<file path="src/rtl/ranging_pkg.sv">
// ranging_pkg: FSM state encoding and distance constants shared by the ranging and BCD paths
package ranging_pkg;
    typedef enum logic [2:0] {IDLE, TRIG, WAIT_RISE, MEASURE, HOLDOFF} state_t;
    localparam int DIST_W = 12;
    localparam int MAX_CM_DEF = 999;
endpackage

</file>
<file path="src/rtl/ranging_sequencer_echo_sync.sv">
// echo_sync: 2-FF synchroniser for the raw echo pin with single-cycle rise/fall pulses
module echo_sync (
    input  logic clk,
    input  logic rst,
    input  logic echo,
    output logic rise,
    output logic fall
);
    logic meta_q, sync_q, prev_q;
    // metastability chain plus one delayed copy of the clean level for edge detection
    always_ff @(posedge clk or negedge rst) begin
        if (!rst) begin
            meta_q <= 1'b0;
            sync_q <= 1'b0;
            prev_q <= 1'b0;
        end else begin
            meta_q <= echo;
            sync_q <= meta_q;
            prev_q <= sync_q;
        end
    end
    assign rise = sync_q & ~prev_q;
    assign fall = ~sync_q & prev_q;
endmodule

</file>
<file path="src/rtl/ranging_sequencer.sv">
// ranging_sequencer: periodic ultrasonic trigger, echo-to-centimetre timing, averaging and timeout reporting
module ranging_sequencer
    import ranging_pkg::*;
#(
    parameter int TRIG_CYCLES         = 1000,
    parameter int PERIOD_CYCLES       = 6_000_000,
    parameter int ECHO_TIMEOUT_CYCLES = 2_400_000,
    parameter int CM_DIV              = 5800,
    parameter int MAX_CM              = MAX_CM_DEF,
    parameter int AVG_LOG2            = 2
) (
    input  logic              clk,
    input  logic              rst,
    input  logic              en,
    input  logic              echo,
    output logic              trig,
    output logic [DIST_W-1:0] distance,
    output logic              synch,
    output logic              err_timeout,
    output logic              busy
);
    localparam int PW = $clog2(PERIOD_CYCLES);
    localparam int TW = $clog2(ECHO_TIMEOUT_CYCLES);
    localparam int SW = $clog2(CM_DIV);
    localparam int AW = DIST_W + AVG_LOG2;
    localparam int CW = AVG_LOG2 + 1;

    state_t            state_q, state_d;
    logic [PW-1:0]     period_q, period_d;
    logic [TW-1:0]     tmo_q, tmo_d;
    logic [SW-1:0]     sub_q, sub_d;
    logic [DIST_W-1:0] cm_q, cm_d, sample_q, sample_d, distance_q, distance_d, cm_inc;
    logic [AW-1:0]     acc_q, acc_d, acc_n;
    logic [CW-1:0]     cnt_q, cnt_d, cnt_n;
    logic              sample_v_q, sample_v_d, trig_q, trig_d, synch_q, synch_d;
    logic              err_q, err_d, busy_q, busy_d;
    logic              rise, fall, wrap, tmo_hit, tmo_ev;

    echo_sync u_sync (
        .clk  (clk),
        .rst  (rst),
        .echo (echo),
        .rise (rise),
        .fall (fall)
    );

    assign wrap    = sub_q == SW'(CM_DIV - 1);
    assign cm_inc  = (cm_q == DIST_W'(MAX_CM)) ? cm_q : cm_q + DIST_W'(1);
    assign tmo_hit = tmo_q == TW'(ECHO_TIMEOUT_CYCLES - 1);

    // sequencing FSM, echo-width timing in cm, and the period/timeout counters
    always_comb begin
        state_d    = state_q;
        sub_d      = sub_q;
        cm_d       = cm_q;
        sample_d   = sample_q;
        sample_v_d = 1'b0;
        tmo_ev     = 1'b0;
        case (state_q)
            IDLE:      state_d = en ? TRIG : IDLE;
            TRIG:      state_d = (period_q == PW'(TRIG_CYCLES - 1)) ? WAIT_RISE : TRIG;
            WAIT_RISE: begin
                if (rise) begin
                    state_d = MEASURE;
                    sub_d   = '0;
                    cm_d    = '0;
                end else if (tmo_hit) begin
                    state_d = HOLDOFF;
                    tmo_ev  = 1'b1;
                end
            end
            MEASURE: begin
                if (fall) begin
                    state_d    = HOLDOFF;
                    sample_d   = wrap ? cm_inc : cm_q;
                    sample_v_d = 1'b1;
                end else if (tmo_hit) begin
                    state_d = HOLDOFF;
                    tmo_ev  = 1'b1;
                end else begin
                    sub_d = wrap ? '0 : sub_q + SW'(1);
                    cm_d  = wrap ? cm_inc : cm_q;
                end
            end
            HOLDOFF:   state_d = (period_q >= PW'(PERIOD_CYCLES - 1)) ? (en ? TRIG : IDLE) : HOLDOFF;
            default:   state_d = IDLE;
        endcase
        period_d = (state_d == TRIG && state_q != TRIG) ? '0 :
                   (state_q == IDLE) ? period_q : period_q + PW'(1);
        tmo_d    = (state_d != state_q) ? '0 : tmo_q + TW'(1);
        trig_d   = state_d == TRIG;
        busy_d   = state_d != IDLE;
    end

    // sample accumulation, batch averaging and timeout reporting toward the display path
    always_comb begin
        acc_n      = acc_q + AW'(sample_q);
        cnt_n      = cnt_q + CW'(1);
        acc_d      = acc_q;
        cnt_d      = cnt_q;
        distance_d = distance_q;
        err_d      = err_q;
        synch_d    = 1'b0;
        if (tmo_ev) begin
            acc_d      = '0;
            cnt_d      = '0;
            distance_d = DIST_W'(MAX_CM);
            err_d      = 1'b1;
            synch_d    = 1'b1;
        end else if (sample_v_q) begin
            acc_d = acc_n;
            cnt_d = cnt_n;
            if (cnt_n == CW'(1 << AVG_LOG2)) begin
                acc_d      = '0;
                cnt_d      = '0;
                distance_d = DIST_W'(acc_n >> AVG_LOG2);
                err_d      = 1'b0;
                synch_d    = 1'b1;
            end
        end
    end

    // state and datapath registers
    always_ff @(posedge clk or negedge rst) begin
        if (!rst) begin
            state_q    <= IDLE;
            period_q   <= '0;
            tmo_q      <= '0;
            sub_q      <= '0;
            cm_q       <= '0;
            sample_q   <= '0;
            sample_v_q <= 1'b0;
            acc_q      <= '0;
            cnt_q      <= '0;
            distance_q <= '0;
            trig_q     <= 1'b0;
            synch_q    <= 1'b0;
            err_q      <= 1'b0;
            busy_q     <= 1'b0;
        end else begin
            state_q    <= state_d;
            period_q   <= period_d;
            tmo_q      <= tmo_d;
            sub_q      <= sub_d;
            cm_q       <= cm_d;
            sample_q   <= sample_d;
            sample_v_q <= sample_v_d;
            acc_q      <= acc_d;
            cnt_q      <= cnt_d;
            distance_q <= distance_d;
            trig_q     <= trig_d;
            synch_q    <= synch_d;
            err_q      <= err_d;
            busy_q     <= busy_d;
        end
    end

    assign trig        = trig_q;
    assign distance    = distance_q;
    assign synch       = synch_q;
    assign err_timeout = err_q;
    assign busy        = busy_q;
endmodule

</file>
<file path="config.mk">
export PLATFORM = asap7
export DESIGN_NAME = ranging_sequencer
export DESIGN_NICKNAME = d
export VERILOG_FILES = /design/src/rtl/ranging_pkg.sv /design/src/rtl/ranging_sequencer_echo_sync.sv /design/src/rtl/ranging_sequencer.sv
export SDC_FILE = /design/constraint.sdc
export NUM_CORES = 1
export LEC_CHECK = 0
export ABC_AREA = 1
export BUFFER_PORTS_ARGS = -buffer_cell BUFx2_ASAP7_75t_R
export CAP_MARGIN = 0
export CORE_MARGIN = 1
export CORE_UTILIZATION = 30
export CORNER = TC
export DETAILED_ROUTE_END_ITERATION = 6
export SLEW_MARGIN = 20
export SYNTH_ARGS = -nofsm -noshare
export SYNTH_HDL_FRONTEND = slang
export SYNTH_HIERARCHICAL = 1
export SYNTH_MINIMUM_KEEP_SIZE = 0
export SYNTH_SLANG_ARGS = --single-unit
</file>
<file path="constraint.sdc">
# times in ps, capacitances in fF
create_clock -name clk -period 430 [get_ports clk]
set_input_delay 64.5 -clock clk [delete_from_list [all_inputs] [get_ports clk]]
set_output_delay 64.5 -clock clk [all_outputs]
set_load 2 [all_outputs]
</file>
==> results of run 1 <==
==> per-layer routing <==
metal  share of wire, %  vias to the layer above
M6                    0                        0
M1                    -                     2681
M5                  1.3                        0
M7                    0                        -
M2                   42                     3850
M3                   50                      243
M4                  6.5                       32
==> sequential cells by signal (all words and copies together) (netlist names), 3 cells and up <==
signal,flops
cnt_q,3
distance,12
sample_q,12
acc_q,14
period_q,23
sub_q,13
tmo_q,22
cm_q,12
state_q,3
==> critical path, cell delays in order (launching register included) <==
cell and delay (ps):
DFFASRHQNx1 72, NOR2x1 28, NOR2x1 22, AND2x2 26
NAND2x1 12, NOR2x1 16, OAI21x1 18, NAND2x1 16
NAND2x1 16, AOI22x1 14, FAx1 37, NOR2x1 20
XOR2x2 32, OR3x1 33, OAI21x1 9
==> cells in the mapped netlist (all sizes together) (4+ instances only) <==
master	instances	area share, %
NAND2	90	7.4
OA21	7	0.65
AOI211	4	0.64
OR3	11	0.89
BUF	16	1.7
XOR2	33	4.8
AO21	31	2.5
AND3	41	3.4
AND2	35	2.8
OR4	4	0.37
OAI22	17	2.3
NOR2	115	11
OAI21	37	3.9
DFFASRHQN	122	42
AND4	8	0.75
XNOR2	8	1.2
NOR3	4	0.59
AOI21	28	3.0
OR2	4	0.32
INV	135	5.5
NAND3	13	1.9
AOI22	9	1.2
==> report_power, final <==
group	total [mW]	internal [mW]	switching [mW]
Sequential	0.243	0.220	0.0230
Clock	0.358	0.191	0.167
Combinational	0.103	0.0423	0.0605
==> how the worst min path moves through the flow <==
stage / slack (ps) / cells past startpoint / from / end
after floorplan: 43 / 0 / rst / acc_q[0]$_DFFE_PN0P_
after global placement: 50 / 1 / u_sync/meta_q$_DFF_PN0_ / u_sync/sync_q$_DFF_PN0_
after detailed placement: 51 / 1 / u_sync/meta_q$_DFF_PN0_ / u_sync/sync_q$_DFF_PN0_
after CTS: 10 / 3 / echo / u_sync/meta_q$_DFF_PN0_
after global routing: 2 / 3 / echo / u_sync/meta_q$_DFF_PN0_
final: 10 / 3 / echo / u_sync/meta_q$_DFF_PN0_
==> stage by stage <==
| stage | setup WS (ps) | power [mW] | std cells |
|---|---|---|---|
| floorplan | 53.8 | 0.333 | 903 |
| global placement | 38.8 | 0.348 | 1062 |
| detailed placement | 33.9 | 0.349 | 1062 |
| CTS | 36.9 | 0.708 | 1096 |
| global route | 18.7 | 0.730 | 1100 |
| finish | 39.4 | 0.705 | 1100 |
==> cells in the final DEF, fill, tap and decap left out, drive strengths merged, types with 4 or more instances in the layout <==
cell,synthesis,routed
XNOR2,8,8
OR3,11,11
AOI211,4,4
AOI22,9,9
AND3,41,41
AO21,31,31
OR4,4,4
XOR2,33,33
AOI21,28,28
NOR3,4,4
BUF,16,59
OAI21,37,37
AND4,8,8
TIEHI,2,122
OR2,4,4
NAND2,90,90
DFFASRHQN,122,122
AND2,35,35
INV,135,148
OAI22,17,17
NOR2,115,115
NAND3,13,13
OA21,7,7
==> cells by family after synthesis <==
logic type                 synth area share (%)
and+or+nand+nor                            29.2
buffers and inverters                      7.22
AOI/OAI and AO/OA                          14.8
DFF                                        42.2
xor gates and xnor gates                   6.01
adders and majority gates                 0.493
other                                    0.0799
==> final cells by class <==
cell class,count,area (um2),area share (%)
Clock buffer,18,3.57,2.83
Clock inverter,14,1.62,1.28
Inverter,135,6.05,4.79
Multi-Input combinational cell,508,55.3,43.7
Sequential cell,122,46.2,36.6
Tap cell,140,4.08,3.23
Tie cell,122,5.34,4.22
Timing Repair Buffer,41,4.20,3.32
==> results_dict.tcl, run 1 <==
set metrics [dict create \
    tightest_slew_ps 147 \
    rsz0062_at_grt "no" \
    r2r_cells 14 \
    yosysUniqueCellTypes 41 \
    hold_violations 0 \
    gr-total-overflow 0 \
    netlist_area_um2 109 \
    finClkSkew_ps 9.47 \
    status "complete, no violations" \
    wl_um 1870 \
    worstSetupPathType "reg -> reg" \
    gp_congestion 0.537 \
    p_per_area_nw_per_um2 5580 \
    area_delta_synth_final_pct 15.4 \
    hold_path_class "in -> reg" \
    worstSetupEndpointType "flip-flop" \
    grt_pass1_wl_um 3100 \
    cts.sinks 122 \
    nNetsFinal 953 \
    final_area_um2 126 \
    synth_ff_type "DFFASRHQNx1" \
    min_period_ps 391 \
    setup_violations 0 \
    wl_m4_um 122 \
    ir_drop_mv 2.95 \
    num_antenna_cells 0 \
    max_freq_mhz 2560 \
    vias 6806 \
    via_per_inst 6.19 \
    drc 0 \
    drive_above_1_share_pct 21.3 \
    post_dp_cell_area_um2 120 \
    relSlewSlack_pct 54.0 \
    tns_ps 0 \
    grtUsagem2_pct 12.7 \
    grt_use_m3_pct 10.6 \
    clockBufferDepth 2 \
    syn_inst 783 \
    arrival_ps 456 \
    ys_warn_count 33 \
    die_x_um 21.1 \
    use_m4_pct 1.57 \
    grt_max_degree 123 \
    dp_hpwl_um 1360 \
    htree_num_levels 4 \
    cp-start-kind "flip-flop" \
    maxCapViolations 0 \
    drtIter0Drc 120 \
    async_flop_share_pct 100 \
    r2r_slack_ps 39 \
    critPathLaunch "acc_q[3]$_DFFE_PN0P_" \
    grt_pass1_vias 6255 \
    endpoint "distance[11]$_DFFE_PN0P_" \
    busiest_layer "M2" \
    worst_hold_slack_ps 10.1 \
    post_drt_wl_per_cell_um 1.70 \
    r2r-start "acc_q[3]$_DFFE_PN0P_" \
    m2_length_um 787 \
    ctsResizeCount 0 \
    fp.dieH_um 21.1 \
    period_share_pct 90.8 \
    slew_violations 0 \
    cts_tree "done" \
    ant_nets 0 \
    critPathMaxFanout 3 \
    leakagePower_nw 96.2 \
    core_um2 360 \
    numCtsBuffers 17 \
    die_area_um2 445 \
    drtPass1Iterations 3 \
    cp.required_ps 495 \
    cts_root_buf "BUFx4" \
    seq_area_frac_synth_pct 42.2 \
    gr-usage-all-layers_pct 5.32 \
    r2r_end "distance[11]$_DFFE_PN0P_" \
    rows 70 \
    clk_latency_ps 89 \
    n_fill_cell 1694 \
    syn_avg_cell_area_um2 0.140 \
    clk_pin_slew_ps 17 \
    ys_ff_latch 122 \
    io_pins 20 \
    dr_wl_m3_um 935 \
    post-route-util_pct 35.1 \
    initial_core_util_pct 30.4 \
    io_buffers 19 \
    postCtsSetupRepairBufs 0 \
    cts_hold_buf 2 \
]
Note: power is estimated with default switching activity, not from simulation.
==> run 2: changes to the inputs <==
==> constraint.sdc (replaced) <==
# times in ps, capacitances in fF
create_clock -name clk -period 430 [get_ports clk]
set_input_delay 86 -clock clk [delete_from_list [all_inputs] [get_ports clk]]
set_output_delay 86 -clock clk [all_outputs]
set_load 2 [all_outputs]
==> results_dict.tcl, run 2 (same netlist as run 1, synthesis figures left out) <==
set metrics [dict create \
    cts_root_buf "BUFx4" \
    worstSetupPathType "reg -> reg" \
    hold_violations 0 \
    ctsResizeCount 0 \
    hold_end "u_sync/meta_q$_DFF_PN0_" \
    pre_cts_slack_ps 33.0 \
    wl_um 1870 \
    dr_wl_m3_um 960 \
    finClkSkew_ps 5.95 \
    status "complete, no violations" \
    nNetsFinal 946 \
    fin_ws_ps 38.7 \
    r2r_end "distance[11]$_DFFE_PN0P_" \
    ant_nets 0 \
    numCtsBuffers 17 \
    grt_pass1_wl_um 3060 \
    r2r-start "acc_q[3]$_DFFE_PN0P_" \
    fp.dieH_um 21.1 \
    area_delta_synth_final_pct 14.1 \
    cp-start-kind "flip-flop" \
    clk_pin_slew_ps 15 \
    io_buffers 19 \
    cp.required_ps 494 \
    drtIter0Drc 100 \
    via_per_inst 6.19 \
    htree_num_levels 4 \
    dp.cells 1060 \
    clockBufferDepth 2 \
    dp_hpwl_um 1390 \
    r2r_slack_ps 39 \
    period_share_pct 91.0 \
    num_antenna_cells 0 \
    cts.sinks 122 \
    critPathMaxFanout 3 \
    m2_length_um 782 \
    final_cell_mix "INVx1, DFFASRHQNx1, TIEHIx1" \
    grt_pass1_vias 6302 \
    arrival_ps 455 \
    die_x_um 21.1 \
    r2r_cells 14 \
    top_regs "period_q x23, tmo_q x22, acc_q x14" \
    rsz0062_at_grt "no" \
    n_fill_cell 1697 \
    final_common_cell "INVx1" \
    relSlewSlack_pct 45.3 \
    drive_above_1_share_pct 20.6 \
    slowest_delay_ps 71 \
    top_register "period_q" \
    hold_path_class "in -> reg" \
    clk_latency_ps 85 \
    rows 70 \
    top_layer "M5" \
    tns_ps 0 \
    cts_tree "done" \
    worstPathCellList "NOR2x1 > NOR2x1 > AND2x2 > NAND2x1 > NOR2x1 > OAI21x1 > NAND2x1 > NAND2x1 > AOI22x1 > FAx1 > NOR2x1 > XOR2x2 > OR3x1 > OAI21x1" \
    cp_common_cell "NOR2x1" \
    min_period_ps 391 \
    worst_hold_slack_ps 19.3 \
    gp_congestion 0.560 \
    io_pins 20 \
    worstSetupEndpointType "flip-flop" \
    drc 0 \
    wl_m4_um 105 \
    initial_core_util_pct 30.4 \
    gr-usage-all-layers_pct 5.25 \
    vias 6761 \
    instances_no_fill 1092 \
    slew_violations 0 \
    tightest_slew_ps 175 \
    post_drt_wl_per_cell_um 1.71 \
    p_per_area_nw_per_um2 5600 \
    hold_depth 2 \
    setup_violations 0 \
    cp_slowest_cell "DFFASRHQNx1" \
    max_freq_mhz 2560 \
    grt_max_degree 46 \
    largest_reg_flops 23 \
    die_area_um2 445 \
    ir_drop_mv 2.36 \
    hold_start "echo" \
    core_um2 360 \
    gr-total-overflow 0 \
    maxCapViolations 0 \
    drtPass1Iterations 3 \
    leakagePower_nw 94.2 \
]
-- run 2: cell types whose count changed in the layout (fill, tap and decap cells not counted), moves of 2 or more --
cell / previous run / this run
INVx6: 4 / 0
BUFx3: 13 / 11
INVx3: 2 / 4
INVx5: 3 / 0
BUFx8: 0 / 2
BUFx10: 17 / 19
INVx4: 5 / 2
BUFx24: 2 / 0
-- run 2: how the worst max path moves through the flow --
stage                          from                       end  depth (start not counted)
2_1_floorplan  acc_q[3]$_DFFE_PN0P_  distance[11]$_DFFE_PN0P_                         14
4_1_cts        acc_q[3]$_DFFE_PN0P_  distance[11]$_DFFE_PN0P_                         14
5_1_grt        acc_q[3]$_DFFE_PN0P_  distance[11]$_DFFE_PN0P_                         14
3_3_place_gp   acc_q[3]$_DFFE_PN0P_  distance[11]$_DFFE_PN0P_                         14
6_report       acc_q[3]$_DFFE_PN0P_  distance[11]$_DFFE_PN0P_                         14
3_5_place_dp   acc_q[3]$_DFFE_PN0P_  distance[11]$_DFFE_PN0P_                         14
-- run 2: cell type report --
cell class	instances	area (um2)	share of cell area, %
Clock buffer	26	4.62	3.70
Clock inverter	5	0.379	0.303
Inverter	135	6.05	4.84
Multi-Input combinational cell	508	55.3	44.2
Sequential cell	122	46.2	37.0
Tap cell	140	4.08	3.27
Tie cell	122	5.34	4.27
Timing Repair Buffer	34	2.93	2.35
-- run 2: timing repair --
action / 4_1_cts / 5_1_grt
hold endpoints to repair: 1 / 0
setup buffers: 0 / 0
hold buffers: 1 / 0
setup endpoints to repair: 0 / 0
-- run 2: per-layer routing --
metal | vias to the layer above | global-route usage, %
M4 | 25 | 1.40
M3 | 211 | 10.8
M6 | 0 | 0
M7 | - | 0
M5 | 0 | 1.12
M2 | 3859 | 12.2
M1 | 2666 | -
-- run 2: metrics by stage --
stage / utilization [%] / power (mW) / instance area [um2]
5_1_grt: 34.7 / 0.724 / 125
3_5_place_dp: 33.3 / 0.347 / 120
2_1_floorplan: - / 0.333 / 115
4_1_cts: 34.7 / 0.706 / 125
6_report: 34.7 / 0.699 / 125
3_3_place_gp: 33.3 / 0.346 / 120
-- run 2: worst max-delay path: cells and delay by family (launching register included) --
family                     cells  cell delay [ps]
and+or+nand+nor                9              189
DFF                            1               71
AOI/OAI and AO/OA              3               41
adders and majority gates      1               37
xor gates and xnor gates       1               32
-- run 2: where the power goes --
group	total, mW	switching (mW)	internal, mW	leakage [nW]
Clock	0.357	0.137	0.220	7.11
Sequential	0.244	0.0228	0.221	17.7
Combinational	0.0985	0.0598	0.0386	69.4
